==> config.mk <==
export PLATFORM = asap7
export DESIGN_NAME = crossbar_switch_alloc_flat
export DESIGN_NICKNAME = d
export VERILOG_FILES = /design/src/rtl/crossbar_switch_alloc_if.sv /design/src/rtl/crossbar_switch_alloc.sv /design/src/flat_wrapper.sv
export SDC_FILE = /design/constraint.sdc
export NUM_CORES = 1
export LEC_CHECK = 0
export BUFFER_PORTS_ARGS = -buffer_cell BUFx2_ASAP7_75t_R
export CELL_PAD_IN_SITES_DETAIL_PLACEMENT = 1
export CELL_PAD_IN_SITES_GLOBAL_PLACEMENT = 1
export CORE_MARGIN = 1
export CORE_UTILIZATION = 48
export CORNER = BC
export CTS_CLUSTER_DIAMETER = 50
export DETAILED_ROUTE_END_ITERATION = 8
export HOLD_SLACK_MARGIN = 6.0
export PLACE_DENSITY = 0.88
export SLEW_MARGIN = 20
export SYNTH_ARGS = -nofsm -noshare
export SYNTH_HDL_FRONTEND = slang
export SYNTH_SLANG_ARGS = --single-unit
export TNS_END_PERCENT = 30
==> constraint.sdc <==
# times in ps, capacitances in fF
create_clock -name clk_i -period 360 [get_ports clk_i]
set_input_delay 36 -clock clk_i [delete_from_list [all_inputs] [get_ports clk_i]]
set_output_delay 36 -clock clk_i [all_outputs]
set_load 2 [all_outputs]
==> src/rtl/crossbar_switch_alloc_if.sv <==
// Control bundle between the switch allocator, the input buffers and the crossbar.
// master = allocator side, slave = input buffers / crossbar / downstream side.
interface crossbar_switch_alloc_if #(
  parameter int unsigned N_PORTS = 5,
  parameter int unsigned SEL_W   = 3
);
  logic [N_PORTS-1:0]       req_valid_i;
  logic [N_PORTS*SEL_W-1:0] req_dir_i;
  logic [N_PORTS-1:0]       req_tail_i;
  logic [N_PORTS-1:0]       out_ready_i;
  logic [N_PORTS-1:0]       pop_o;
  logic [N_PORTS*SEL_W-1:0] demux_sel_o;
  logic [N_PORTS*SEL_W-1:0] mux_sel_o;
  logic [N_PORTS-1:0]       out_valid_o;
  logic                     err_o;

  modport master (
    input  req_valid_i, req_dir_i, req_tail_i, out_ready_i,
    output pop_o, demux_sel_o, mux_sel_o, out_valid_o, err_o
  );

  modport slave (
    output req_valid_i, req_dir_i, req_tail_i, out_ready_i,
    input  pop_o, demux_sel_o, mux_sel_o, out_valid_o, err_o
  );
endinterface

==> src/rtl/crossbar_switch_alloc.sv <==
// Wormhole switch allocator: one round-robin arbiter per output, grant held from head
// arbitration until the owning input's tail flit pops.
module crossbar_switch_alloc #(
  parameter int unsigned N_PORTS = 5,
  parameter int unsigned SEL_W   = 3
) (
  input logic                     clk_i,
  input logic                     rst_ni,
  crossbar_switch_alloc_if.master bus
);

  typedef enum logic {StIdle, StLocked} state_e;

  state_e             r_state [N_PORTS];
  logic [SEL_W-1:0]   r_owner [N_PORTS];
  logic [SEL_W-1:0]   r_rr    [N_PORTS];

  logic [N_PORTS-1:0]       w_free;
  logic [N_PORTS-1:0]       w_req;
  logic [N_PORTS-1:0]       w_pop;
  logic [N_PORTS-1:0]       w_out_valid;
  logic [N_PORTS*SEL_W-1:0] w_mux_sel;
  logic [N_PORTS*SEL_W-1:0] w_demux_sel;
  logic                     w_err;
  logic [N_PORTS-1:0]       w_gnt_vld;
  logic [SEL_W-1:0]         w_gnt_idx [N_PORTS];

  // Lock-derived outputs and request qualification
  always_comb begin
    w_free      = '1;
    w_req       = '0;
    w_pop       = '0;
    w_out_valid = '0;
    w_mux_sel   = '0;
    w_demux_sel = '0;
    w_err       = 1'b0;
    for (int j = 0; j < N_PORTS; j++) begin
      if (r_state[j] == StLocked) begin
        w_free[r_owner[j]]                            = 1'b0;
        w_out_valid[j]                                = bus.req_valid_i[r_owner[j]];
        w_pop[r_owner[j]]                             = bus.req_valid_i[r_owner[j]] &
                                                        bus.out_ready_i[j];
        w_mux_sel[j*SEL_W +: SEL_W]                   = r_owner[j];
        w_demux_sel[int'(r_owner[j])*SEL_W +: SEL_W]  = SEL_W'(j);
      end
    end
    for (int i = 0; i < N_PORTS; i++) begin
      if (w_free[i] && bus.req_valid_i[i]) begin
        if (bus.req_dir_i[i*SEL_W +: SEL_W] < SEL_W'(N_PORTS)) begin
          w_req[i] = 1'b1;
        end else begin
          w_err = 1'b1;
        end
      end
    end
  end

  // Round-robin search: scan from highest offset down so the lowest offset from rr wins
  always_comb begin
    logic [SEL_W:0]   w_sum;
    logic [SEL_W-1:0] w_cand;
    w_sum  = '0;
    w_cand = '0;
    for (int j = 0; j < N_PORTS; j++) begin
      w_gnt_vld[j] = 1'b0;
      w_gnt_idx[j] = '0;
      for (int k = N_PORTS - 1; k >= 0; k--) begin
        w_sum = {1'b0, r_rr[j]} + (SEL_W+1)'(k);
        if (w_sum >= (SEL_W+1)'(N_PORTS)) begin
          w_sum = w_sum - (SEL_W+1)'(N_PORTS);
        end
        w_cand = w_sum[SEL_W-1:0];
        if (w_req[w_cand] && (bus.req_dir_i[int'(w_cand)*SEL_W +: SEL_W] == SEL_W'(j))) begin
          w_gnt_vld[j] = 1'b1;
          w_gnt_idx[j] = w_cand;
        end
      end
    end
  end

  always_ff @(posedge clk_i or negedge rst_ni) begin
    if (!rst_ni) begin
      for (int j = 0; j < N_PORTS; j++) begin
        r_state[j] <= StIdle;
        r_owner[j] <= '0;
        r_rr[j]    <= '0;
      end
    end else begin
      for (int j = 0; j < N_PORTS; j++) begin
        unique case (r_state[j])
          StIdle: begin
            if (w_gnt_vld[j]) begin
              r_state[j] <= StLocked;
              r_owner[j] <= w_gnt_idx[j];
              r_rr[j]    <= (w_gnt_idx[j] == SEL_W'(N_PORTS - 1)) ? '0 :
                            w_gnt_idx[j] + 1'b1;
            end
          end
          StLocked: begin
            if (w_pop[r_owner[j]] && bus.req_tail_i[r_owner[j]]) begin
              r_state[j] <= StIdle;
            end
          end
          default: r_state[j] <= StIdle;
        endcase
      end
    end
  end

  assign bus.pop_o       = w_pop;
  assign bus.out_valid_o = w_out_valid;
  assign bus.mux_sel_o   = w_mux_sel;
  assign bus.demux_sel_o = w_demux_sel;
  assign bus.err_o       = w_err;

endmodule

==> src/flat_wrapper.sv <==
// flat-port wrapper written by rule: the top's interface ports become plain ports
module crossbar_switch_alloc_flat 
#(
  parameter int unsigned N_PORTS = 5,
  parameter int unsigned SEL_W   = 3
)
  (clk_i, rst_ni, bus_req_valid_i, bus_req_dir_i, bus_req_tail_i, bus_out_ready_i, bus_pop_o, bus_demux_sel_o, bus_mux_sel_o, bus_out_valid_o, bus_err_o);
  crossbar_switch_alloc_if #(.N_PORTS(N_PORTS), .SEL_W(SEL_W)) bus_i ();
  input logic clk_i;
  input logic rst_ni;
  input wire logic [$bits(bus_i.req_valid_i)-1:0] bus_req_valid_i;
  input wire logic [$bits(bus_i.req_dir_i)-1:0] bus_req_dir_i;
  input wire logic [$bits(bus_i.req_tail_i)-1:0] bus_req_tail_i;
  input wire logic [$bits(bus_i.out_ready_i)-1:0] bus_out_ready_i;
  output wire logic [$bits(bus_i.pop_o)-1:0] bus_pop_o;
  output wire logic [$bits(bus_i.demux_sel_o)-1:0] bus_demux_sel_o;
  output wire logic [$bits(bus_i.mux_sel_o)-1:0] bus_mux_sel_o;
  output wire logic [$bits(bus_i.out_valid_o)-1:0] bus_out_valid_o;
  output wire logic [$bits(bus_i.err_o)-1:0] bus_err_o;
  assign bus_i.req_valid_i = bus_req_valid_i;
  assign bus_i.req_dir_i = bus_req_dir_i;
  assign bus_i.req_tail_i = bus_req_tail_i;
  assign bus_i.out_ready_i = bus_out_ready_i;
  assign bus_pop_o = bus_i.pop_o;
  assign bus_demux_sel_o = bus_i.demux_sel_o;
  assign bus_mux_sel_o = bus_i.mux_sel_o;
  assign bus_out_valid_o = bus_i.out_valid_o;
  assign bus_err_o = bus_i.err_o;
  crossbar_switch_alloc #(.N_PORTS(N_PORTS), .SEL_W(SEL_W)) u_core (.clk_i(clk_i), .rst_ni(rst_ni), .bus(bus_i));
endmodule
# Word level (Yosys, flattened, before mapping)
# Index checks and enable logic that the tools add are counted.
[classes]
eq_ne = 25
shift = 35
n_bitwise = 21
add_sub_neg = 55
mul = 30
magnitude_cmp = 65
n_reduce_logical = 50
mux = 238
[ops]
columns = ["op", "count"]
rows = [
  ["15-bit by 6-bit indexed part select with 3-bit output", 25],
  ["3-bit two-way mux", 60],
  ["5-bit negator with 34-bit output", 5],
  ["3-bit by 34-bit variable shift with 15-bit output (first input constant)", 5],
  ["3-bit by 34-bit indexed part select with 15-bit output (first input constant)", 5],
  ["3-bit by 2-bit multiplier with 5-bit output (second input constant)", 30],
  ["1-bit binary-select mux with 3-bit select", 40],
  ["3-bit by 4-bit less-than comparator with 1-bit output (second input constant)", 30],
  ["1-bit two-way mux", 105],
  ["4-bit by 3-bit >= comparator with 1-bit output (second input constant)", 20],
  ["15-bit two-way mux", 5],
  ["3-bit subtractor (second input constant)", 25],
  ["15-bit bitwise mux", 4],
  ["5-bit two-way mux", 10],
  ["3-bit by 2-bit adder with 4-bit output (second input constant)", 10],
  ["1-bit logical AND", 40],
  ["3-bit by 2-bit equality test with 1-bit output (second input constant)", 10],
  ["3-bit equality test (second input constant)", 10],
  ["5-bit bitwise AND", 5],
  ["5-bit inverter", 5],
  ["3-bit by 1-bit adder with 4-bit output (second input constant)", 5],
  ["3-bit by 3-bit adder with 4-bit output (second input constant)", 5],
  ["5-bit bitwise mux", 4],
  ["3-bit by 1-bit adder with 3-bit output (second input constant)", 5],
  ["other kinds (11)", 51],
]
[word_totals]
inputBits = 32
ff_bits = 35
elab_cells = 534
output_inout_bits = 41

# Logic depth before layout (Yosys ltp)
# Gate-level depths: netlist of run 1.
[logic_depth]
word_depth = 26
mapped_depth = 14
depth_no_buf = 12

# Worst setup path before layout of run 1
# Ideal clock, no wire load.
[synth_path]
path_kind = "register to register"
start = "register u_core.r_owner[1] (netlist bit)"
end = "register u_core.r_owner[3] (netlist bit)"
period_less_slack_ps = 344.2
stages_incl_launch_ff = 14
setup_ps = 14.7
arrival_ps = 329.5
path_buffers = 2
t_required_ps = 345.3
setup_slack_ps = 15.8
cell_sequence = "DFFASRHQNx1 -> INVx1 -> OR4x1 -> AND4x1 -> BUFx2 -> BUFx3 -> OA211x2 -> AO21x1 -> OA22x2 -> NOR2x1 -> AND3x1 -> NOR2x1 -> NAND2x1 -> OA21x2"
[synth_via]
elab_chain_len = 18
word_cells_on_any_way = 44
[synth_rtl]
columns = ["item", "line", "rtl"]
rows = [
  ["start: declaration", "crossbar_switch_alloc.sv:15", "logic [SEL_W-1:0] r_owner [N_PORTS];"],
  ["start signal: indexed assignment", "crossbar_switch_alloc.sv:94", "r_owner[j] <= w_gnt_idx[j];"],
  ["3-bit by 4-bit less-than comparator with 1-bit output (implied by the code) / 3-bit by 1-bit >= comparator with 1-bit output (equally long branches)", "crossbar_switch_alloc.sv:39", "w_free[r_owner[j]] = 1'b0;"],
  ["1-bit logical AND (implied by the code)", "crossbar_switch_alloc.sv:39", ""],
  ["1-bit two-way mux (implied by the code)", "crossbar_switch_alloc.sv:39", ""],
  ["1-bit demux with 3-bit select *", "crossbar_switch_alloc.sv:39", ""],
  ["5-bit inverter (no source line) *", "n/a", ""],
  ["5-bit bitwise AND (no source line) *", "n/a", ""],
  ["5-bit two-way mux *", "crossbar_switch_alloc.sv:38", "if (r_state[j] == StLocked) begin"],
  ["1-bit logical AND", "crossbar_switch_alloc.sv:48", "if (w_free[i] && bus.req_valid_i[i]) begin"],
  ["1-bit two-way mux", "crossbar_switch_alloc.sv:48", ""],
  ["1-bit binary-select mux with 3-bit select", "crossbar_switch_alloc.sv:73", "if (w_req[w_cand] && (bus.req_dir_i[int'(w_cand)*SEL_W +: SEL_W] == SEL_W'(j))) begin"],
  ["1-bit two-way mux (implied by the code)", "crossbar_switch_alloc.sv:73", ""],
  ["1-bit logical AND", "crossbar_switch_alloc.sv:73", ""],
  ["1-bit two-way mux (5 in a row)", "crossbar_switch_alloc.sv:73", ""],
  ["2-bit AND reduction (no source line)", "n/a", ""],
]
# Mark *: on every way between the ends. The rest lies on a longest branch, timed or not. The select of a mux whose other input is x is not followed.
# A chain may end at the register's enable or synchronous reset.

# Final worst setup path of run 1
[layout_path]
start = "register u_core.r_owner[1] (netlist bit)"
end = "register u_core.r_rr[7] (netlist bit)"
[layout_via]
elab_chain_len = 19
word_cells_on_any_way = 47
[layout_rtl]
columns = ["item", "line", "rtl"]
rows = [
  ["3-bit by 4-bit less-than comparator with 1-bit output (implied by the code) / 3-bit by 1-bit >= comparator with 1-bit output (equally long branches)", "crossbar_switch_alloc.sv:39", ""],
  ["1-bit logical AND (implied by the code)", "crossbar_switch_alloc.sv:39", ""],
  ["1-bit two-way mux (implied by the code)", "crossbar_switch_alloc.sv:39", ""],
  ["1-bit demux with 3-bit select *", "crossbar_switch_alloc.sv:39", ""],
  ["5-bit inverter (no source line) *", "n/a", ""],
  ["5-bit bitwise AND (no source line) *", "n/a", ""],
  ["5-bit two-way mux *", "crossbar_switch_alloc.sv:38", ""],
  ["1-bit logical AND", "crossbar_switch_alloc.sv:48", ""],
  ["1-bit two-way mux", "crossbar_switch_alloc.sv:48", ""],
  ["1-bit binary-select mux with 3-bit select", "crossbar_switch_alloc.sv:73", ""],
  ["1-bit two-way mux (implied by the code)", "crossbar_switch_alloc.sv:73", ""],
  ["1-bit logical AND", "crossbar_switch_alloc.sv:73", ""],
  ["3-bit two-way mux (5 in a row)", "crossbar_switch_alloc.sv:73", ""],
  ["3-bit by 1-bit adder with 3-bit output / 3-bit equality test (equally long branches)", "crossbar_switch_alloc.sv:96, crossbar_switch_alloc.sv:95", ""],
  ["3-bit two-way mux", "crossbar_switch_alloc.sv:95", "r_rr[j] <= (w_gnt_idx[j] == SEL_W'(N_PORTS - 1)) ? '0 :"],
  ["end signal: indexed assignment", "crossbar_switch_alloc.sv:95", ""],
  ["end: declaration", "crossbar_switch_alloc.sv:16", "logic [SEL_W-1:0] r_rr [N_PORTS];"],
]
# Marked as above.

==> impl_metrics.toml, run 1 <==
[sta]
post-route-period-util_pct = 98.40
slew_headroom_pct = 57.03
setup_viol_count_final = 0
finalHoldViolCount = 0
min_period_ps = 354.2
rsz0062_at_grt = "false"
setup_tns_ps = 0
maxSlewViolCount = 0
fmax_mhz = 2823
worst_pin_slew_ps = 137.5
hold_ws_ps = 5.011
finalClockSkew_ps = 2.713

[clocking]
clk_path_buf_depth = 2
hold_buffers = 0
htreeDepth = 2
tritoncts = "built"
cts_made_buffers = 5
cts_num_sinks = 35
clkLatencyLatePin_ps = 43
clk_pin_slew_ps = 18
clock_tree.root_cell = "BUFx4"

[synth]
yosysUniqueCellTypes = 45
synth_xor_area_share_pct = 1.904
yosys.area_share.simple_pct = 39.01
ys_top_cells_by_area = "DFFASRHQNx1, AO21x1, AND2x2, AND3x1, OA21x2"
synth_comb_area_leader = "compound AO/OA/AOI/OAI gates"
yosys_warnings = 1
synth_compound_area_share_pct = 39.14
yosys.area.top_type = "DFFASRHQNx1"
synth_commonest_cells = "AO21x1, AND2x2, AND3x1, INVx1, NAND2x1"
syn_area_per_cell_um2 = 0.1064
synthAdderAreaFrac_pct = 0
netlist.area_leader.share_pct = 11.25
synth_seq_cells = 35
syn_area_um2 = 117.9
async_reset_ff_share_pct = 100.0
seq_area_frac_synth_pct = 11.25
ys.flop_type = "DFFASRHQNx1"
yosysMostFrequentCell = "AO21x1"
syn_inst = 1108

[drt]
dr.pass1.iters = 5
drt_iter0_drc = 466
m3_length_mm = 1.895
vias = 12150
detail-route-antenna-nets = 0
routed_via_density = 9.066
drc_errors = 0
wl_m2_mm = 1.331
wl_m4_um = 591
wirelength_mm = 3.902
wire_per_inst_um = 2.912

[finish]
syn_to_final_growth_pct = 10.46
nNetsFinal = 1257
n_antenna_cell = 0
post-route-util_pct = 54.23
drive_gt1_share_pct = 35.89

[place]
gp_congestion = 0.6463
port_buffers = 72
hpwlAfterDp_mm = 3.119

[power]
power.density_nw_per_um2 = 25680
p_leak_uw = 0.08659
ir_drop_mv = 7.384

[min_path]
holdCritPathClass = "in2async"

[global_route]
grt-ovfl-total = 0
grt_first_pass_wirelength_mm = 5.899
track_usage_pct = 14.36
grt_pass1_vias = 10830
grt_max_degree = 36

[run_status]
run_status = "finished clean"

[job]
drv_cap = 0

[floorplan]
rows = 57
fp.dieH_um = 17.67
dieWidth_um = 17.67
core_area_um2 = 240.2
pin_count = 73
dieArea_um2 = 312.3
initial_core_util_pct = 49.10

[critical_path]
cp.arrival_ps = 385
critical_path_class = "reg2reg"
worst_setup_path_start_kind = "register"
path_max_fanout = 12
worstPathRequired_ps = 390
cp-end-kind = "register"
[cells by family after synthesis]
kind of cell / after synthesis
compound gates: 394
simple gates: 496
flops: 35
buf+inv: 168
other cells: 1
xor+xnor: 14
[area by class of cell]
| type | count | area [µm²] |
|---|---|---|
| well taps | 114 | 3.324 |
| clock inverters | 1 | 0.07290 |
| inverters | 83 | 3.689 |
| clock buffers | 7 | 0.9185 |
| tie cells | 35 | 1.531 |
| fillers | 1904 | 109.9 |
| repair buffers | 161 | 13.03 |
| multi-input cells | 904 | 94.42 |
| flip-flops and latches | 35 | 13.27 |
[path summary, 6_finish.rpt]
check	from	end	slack (ps)	cells after the start
setup / recovery	u_core.r_owner[1]$_DFFE_PN0P_	u_core.r_rr[7]$_DFFE_PN0P_	6	11
hold / removal	rst_ni	u_core.r_state[0]$_DFF_PN0_	5	1
setup reg to reg	u_core.r_owner[1]$_DFFE_PN0P_	u_core.r_rr[7]$_DFFE_PN0P_	6	11
hold reg to reg	u_core.r_rr[11]$_DFFE_PN0P_	u_core.r_rr[11]$_DFFE_PN0P_	53	1
max in group asynchronous	rst_ni	u_core.r_owner[9]$_DFFE_PN0P_	317	1
min in group clk_i	bus_req_tail_i[2]	u_core.r_state[2]$_DFF_PN0_	47	5
[what timing repair did]
action | CTS | global route
setup buffers | 0 | 2
endpoints found under the setup margin | 0 | 5
resized for setup | 0 | 1
[metal layers]
metal / vias to the layer above / part of all wire, % / GRT usage, %
M5: 2 / 2.1 / 2.162
M6: 0 / 0.026 / 0
M3: 1110 / 49 / 29.70
M4: 86 / 15 / 4.024
M1: 4348 / - / -
M2: 6603 / 34 / 33.57
M7: - / 0 / 0
[registers in the layout, indices dropped and copies added, names as in the netlist]
name	cells
u_core.r_rr	15
u_core.r_owner	15
u_core.r_state	5
[power by group]
group	internal, µW	switching (µW)
clock network	65.8	55.5
logic	1340	1560
registers	228	87.9
total	1640	1710
[layout by cell type, fill, tap and decap left out, types with 32 or more instances in the layout]
cell         synthesis  layout
OR4x1               32      32
AO21x1             125     125
AND3x1              90      89
DFFASRHQNx1         35      35
NAND2x1             76      76
OR3x1               37      37
NOR2x1              61      61
OA21x2              67      67
INVx1               79      79
BUFx2               75      72
BUFx3                7      89
TIEHIx1              1      35
AND2x2             101     101
AND4x1              54      54
[stage by stage]
stage | cell area [µm²] | setup slack (ps) | std cells | power (µW)
floorplan | 119.4 | 15.79 | 1142 | 2688
global placement | 129.1 | 14.63 | 1330 | 3140
detailed placement | 129.1 | 11.11 | 1330 | 3184
CTS | 130.1 | 8.691 | 1338 | 3305
global route | 130.3 | 1.604 | 1340 | 3449
finish | 130.3 | 5.765 | 1340 | 3345
[worst max-delay path, stage by stage, from the launching register on]
cell and delay, ps:
DFFASRHQNx1 53, BUFx3 24, OR4x1 32, AND4x2 29, AND2x4 25, AO32x1 30
AO221x1 27, OR3x1 26, OA21x2 23, OA211x2 33, NAND2x1 14, OA21x2 18
Power figures use the tool's default switching activity.
==> run 2, diff against run 1 <==
CAP_MARGIN = 20   (was unset)
REMOVE_ABC_BUFFERS = 1   (was unset)
==> run 2 against run 1 <==
Compared with the run above:
- cell area shrank 0.46%
- register-to-register slack got worse by 3 ps
- first-iteration DRC count down 33%
- sequential cell count is the same
- sequential power is 3% lower
- cell count shrank 0.67%
- combinational power about the same
- total power fell by 0.28%
- count of clock-buffer cells in the layout decreased by 1
==> impl_metrics.toml, run 2 (synthesis gave the netlist of run 1 again) <==
[sta]
rsz0062_at_grt = "false"
worst_pin_slew_ps = 135.6
maxSlewViolCount = 0
min_period_ps = 357.6
finalHoldViolCount = 0
hold_ws_ps = 6.425
post-route-period-util_pct = 99.35
fin_ws_ps = 2.356
finalClockSkew_ps = 2.872
fmax_mhz = 2796
setup_viol_count_final = 0
slew_headroom_pct = 57.63

[critical_path]
endpoint = "u_core.r_rr[4]$_DFFE_PN0P_"
critical_path_class = "reg2reg"
crit_cells = 12
cp.arrival_ps = 388
r2r_cells = 12
critical_path.top_delay_family = "compound AO/OA/AOI/OAI gates"
worst_setup_path_start_kind = "register"
reg2reg_to = "u_core.r_rr[4]$_DFFE_PN0P_"
rrSetupSlack_ps = 2
worstPathRequired_ps = 390
path_max_fanout = 12
cp_num_buf_inv = 2
startpoint = "u_core.r_owner[4]$_DFFE_PN0P_"
cp_slowest_cell = "DFFASRHQNx1"
crit_chain = "BUFx3 -> OR4x1 -> OA211x2 -> BUFx3 -> AO21x1 -> AND4x1 -> AOI211x1 -> AND2x2 -> AO31x2 -> OR3x1 -> OAI21x1 -> OAI22x1"
cpMostUsedCell = "BUFx3"
cp-end-kind = "register"
rr_startpoint = "u_core.r_owner[4]$_DFFE_PN0P_"
cpPeakStageDelay_ps = 46

[floorplan]
core_area_um2 = 240.2
pin_count = 73
dieWidth_um = 17.67
dieArea_um2 = 312.3
rows = 57
fp.dieH_um = 17.67
initial_core_util_pct = 49.10

[finish]
nFillCells = 1905
final_cell_mix = "AO21x1, AND2x2, AND3x1"
n_antenna_cell = 0
syn_to_final_growth_pct = 9.953
drive_gt1_share_pct = 35.58
post-route-util_pct = 53.99
mostFrequentLayoutCell = "AO21x1"
nNetsFinal = 1248
top_regs = "u_core.r_owner x15, u_core.r_rr x15, u_core.r_state x5"
fin_area_um2 = 129.7

[place]
hpwlAfterDp_mm = 3.054
pre_cts_slack_ps = 9.189
gp_congestion = 0.6414
port_buffers = 72
place_area_um2 = 128.3

[clocking]
hold_buffers = 0
cts_made_buffers = 5
clk_pin_slew_ps = 19
clk_path_buf_depth = 2
tritoncts = "built"
clkLatencyLatePin_ps = 43
cts_num_sinks = 35
clock_tree.root_cell = "BUFx4"
htreeDepth = 2

[global_route]
grt-ovfl-total = 0
track_usage_pct = 14.20
grt_pass1_vias = 10790
grt_max_degree = 36
grt_first_pass_wirelength_mm = 5.855

[power]
p_leak_uw = 0.08587
power.density_nw_per_um2 = 25720
ir_drop_mv = 8.443

[run_status]
run_status = "finished clean"

[min_path]
holdCritPathClass = "in2async"

[drt]
dr.pass1.iters = 4
detail-route-antenna-nets = 0
drt_iter0_drc = 312
vias = 12130
wire_per_inst_um = 2.907
wirelength_mm = 3.869
drc_errors = 0
routed_via_density = 9.114

[job]
drv_cap = 0
==> run 2: repair_timing <==
action	CTS	global route
setup buffers	0	5
resized for setup	0	3
endpoints found under the setup margin	0	8
==> run 2: worst min path at each step <==
stage / end / cells past startpoint
floorplan: u_core.r_owner[0]$_DFFE_PN0P_ / 0
global placement: u_core.r_rr[3]$_DFFE_PN0P_ / 1
detailed placement: u_core.r_rr[3]$_DFFE_PN0P_ / 1
CTS: u_core.r_owner[3]$_DFFE_PN0P_ / 1
global route: u_core.r_owner[3]$_DFFE_PN0P_ / 1
finish: u_core.r_owner[3]$_DFFE_PN0P_ / 1
==> run 2: cell type report <==
class / instances / area (µm²) / area share, %
clock buffer: 6 / 0.7436 / 0.5735
tie: 35 / 1.531 / 1.181
timing repair buffer: 152 / 12.48 / 9.626
multi-input combinational: 904 / 94.45 / 72.84
tap: 114 / 3.324 / 2.564
clock inverter: 2 / 0.1750 / 0.1349
inverter: 83 / 3.689 / 2.845
sequential: 35 / 13.27 / 10.23
==> run 2: routing by layer <==
metal / global-route usage (%) / up-vias / routed length (µm)
M1: - / 4330 / -
M2: 33.51 / 6616 / 1336
M3: 30.04 / 1096 / 1918
M4: 2.719 / 87 / 544
M5: 2.162 / 2 / 70
M6: 0 / 0 / 0
M7: 0 / - / 0
==> run 2: power breakdown <==
group	switching, µW	internal [µW]
registers	78.2	228
logic	1580	1340
clock network	59.4	55.7
total	1710	1620
==> run 2: worst register-to-register path, stage by stage (launching register included) <==
cell,delay (ps)
DFFASRHQNx1,46
BUFx3,25
OR4x1,40
OA211x2,42
BUFx3,22
AO21x1,18
AND4x1,18
AOI211x1,29
AND2x2,25
AO31x2,22
OR3x1,29
OAI21x1,15
OAI22x1,14
==> run 2: per-stage QoR <==
step / setup TNS, ps / power (µW) / cells
after global placement: 0 / 3127 / 1318
after global routing: 0 / 3433 / 1331
final: 0 / 3335 / 1331
after floorplan: -253.6 / 2562 / 1057
after detailed placement: 0 / 3170 / 1318
after CTS: 0 / 3289 / 1326
==> run 3, diff against run 2 <==
PLACE_DENSITY = unset   (was 0.88)
PLACE_DENSITY_LB_ADDON = 0.15   (was unset)
==> run 3 against run 2 <==
Compared with the run above:
- setup slack improved by 0.31 ps
- first-iteration DRC count rose by 3.2%
- total power fell by 0.23%
- core utilization rose by 0.16 points
- hold slack improved by 10 ps
- count of clock-buffer cells in the layout did not move
- sequential power barely moved
- fmax barely moved
- critical path depth did not move
- critical path type unchanged
==> impl_metrics.toml, run 3 (synthesis gave the netlist of run 1 again) <==
[run_status]
run_status = "finished clean"

[critical_path]
worstPathRequired_ps = 391
critical_path_class = "reg2reg"
r2r_cells = 12
cp-end-kind = "register"
endpoint = "u_core.r_rr[7]$_DFFE_PN0P_"
reg2reg_to = "u_core.r_rr[7]$_DFFE_PN0P_"
path_max_fanout = 12
startpoint = "u_core.r_owner[3]$_DFFE_PN0P_"
worst_setup_path_start_kind = "register"
rr_startpoint = "u_core.r_owner[3]$_DFFE_PN0P_"
rrSetupSlack_ps = 3
cp.arrival_ps = 388

[drt]
wl_m2_mm = 1.428
wire_per_inst_um = 2.892
routed_via_density = 8.930
m3_length_mm = 1.940
drc_errors = 0
dr.pass1.iters = 4
wl_m4_um = 435
wirelength_mm = 3.867
detail-route-antenna-nets = 0
vias = 11940
drt_iter0_drc = 322

[min_path]
holdCritPathClass = "in2async"

[floorplan]
rows = 57
dieWidth_um = 17.67
core_area_um2 = 240.2
initial_core_util_pct = 49.10
pin_count = 73
dieArea_um2 = 312.3
fp.dieH_um = 17.67

[clocking]
clk_path_buf_depth = 2
clkLatencyLatePin_ps = 44
cts_made_buffers = 5
cts_num_sinks = 35
htreeDepth = 2
clock_tree.root_cell = "BUFx4"
clk_pin_slew_ps = 19
tritoncts = "built"

[sta]
worst_pin_slew_ps = 140.9
slew_headroom_pct = 55.96
post-route-period-util_pct = 99.26
setup_viol_count_final = 0
setup_tns_ps = 0
min_period_ps = 357.3
finalClockSkew_ps = 3.538
maxSlewViolCount = 0
hold_ws_ps = 16.51
finalHoldViolCount = 0
fmax_mhz = 2798
rsz0062_at_grt = "false"

[finish]
final_cell_mix = "AO21x1, AND2x2, AND3x1"
seq_area_um2 = 13.27
syn_to_final_growth_pct = 10.27
nFillCells = 1915
nNetsFinal = 1254
drive_gt1_share_pct = 35.81
mostFrequentLayoutCell = "AO21x1"
multi_input_area_um2 = 94.43
n_antenna_cell = 0
layoutNonFillerInstCount = 1337
top_regs = "u_core.r_owner x15, u_core.r_rr x15, u_core.r_state x5"

[power]
ir_drop_mv = 8.338
switching_power_uw = 1705
p_sw_share_pct = 51.24
power.density_nw_per_um2 = 25590
intPower_uw = 1623
p_leak_uw = 0.08645
power.total_uw = 3328
p_clk_share_pct = 3.5
p_comb_share_pct = 87.4
p_seq_share_pct = 9.1

[global_route]
grt_first_pass_wirelength_mm = 5.804
grt-ovfl-total = 0
grt_pass1_vias = 10420
track_usage_pct = 14.18
grt_max_degree = 36

[place]
place_inst = 1326
port_buffers = 72
gp_congestion = 0.6194
hpwlAfterDp_mm = 3.079

[job]
drv_cap = 0
## run 3: changes by cell type in the layout (fill, tap and decap cells not counted), sizes merged
cell,change
BUF,+6
## run 3: power by group through the flow
stage | Clock, µW | Combinational (µW) | Sequential [µW]
3_3_place_gp | 0 | 2850 | 305
5_1_grt | 120 | 3000 | 306
4_1_cts | 117 | 2880 | 302
3_5_place_dp | 0 | 2870 | 305
6_report | 115 | 2910 | 303
2_1_floorplan | 0 | 2100 | 459
## run 3: repair_timing
action | CTS | global route
setup endpoints to repair | 0 | 6
gates resized for setup | 0 | 2
endpoints found under the hold margin | 0 | 2
setup buffers | 0 | 2
hold buffers | 0 | 1
## run 3: through the flow
| step | utilization [%] | worst slack, ps | area, µm² |
|---|---|---|---|
| after floorplan | - | -28.52 | 112.9 |
| after global placement | 53.62 | 14.51 | 128.8 |
| after detailed placement | 53.62 | 7.970 | 128.8 |
| after CTS | 54.00 | 5.058 | 129.7 |
| after global routing | 54.14 | 0.2542 | 130.0 |
| final | 54.14 | 2.665 | 130.0 |
## run 3: per-layer routing
metal / global-route usage (%) / share of wire, % / up-vias
M7: 0 / 0 / -
M6: 0 / 0 / 0
M5: 2.047 / 1.6 / 0
M4: 2.461 / 11 / 58
M3: 29.72 / 50 / 906
M2: 34.12 / 37 / 6633
M1: - / - / 4342
## run 3: worst min-delay path by stage
stage,slack (ps),depth (start not counted),startpoint,endpoint
after CTS,9,1,rst_ni,u_core.r_rr[8]$_DFFE_PN0P_
after global placement,55,1,u_core.r_rr[9]$_DFFE_PN0P_,u_core.r_rr[9]$_DFFE_PN0P_
after floorplan,19,0,rst_ni,u_core.r_owner[0]$_DFFE_PN0P_
after global routing,15,2,rst_ni,u_core.r_rr[8]$_DFFE_PN0P_
after detailed placement,56,1,u_core.r_rr[9]$_DFFE_PN0P_,u_core.r_rr[9]$_DFFE_PN0P_
final,17,2,rst_ni,u_core.r_rr[8]$_DFFE_PN0P_
## run 3: worst max-delay path: stages, from the launching register on
cell         delay (ps)
DFFASRHQNx1          48
BUFx3                25
OR4x1                34
AND4x1               28
BUFx3                25
AND4x1               14
OA211x2              23
AO221x1              26
OR3x1                26
OA21x2               23
OA211x2              34
NAND2x1              14
OA21x2               17
## run 3: final cells by class
type                            instances  share of cell area [%]
Sequential cell                        35                   10.20
Tie cell                               35                   1.177
Clock inverter                          2                  0.1345
Multi-Input combinational cell        904                   72.62
Timing Repair Buffer                  158                   9.900
Inverter                               83                   2.837
Clock buffer                            6                  0.5718
Tap cell                              114                   2.556
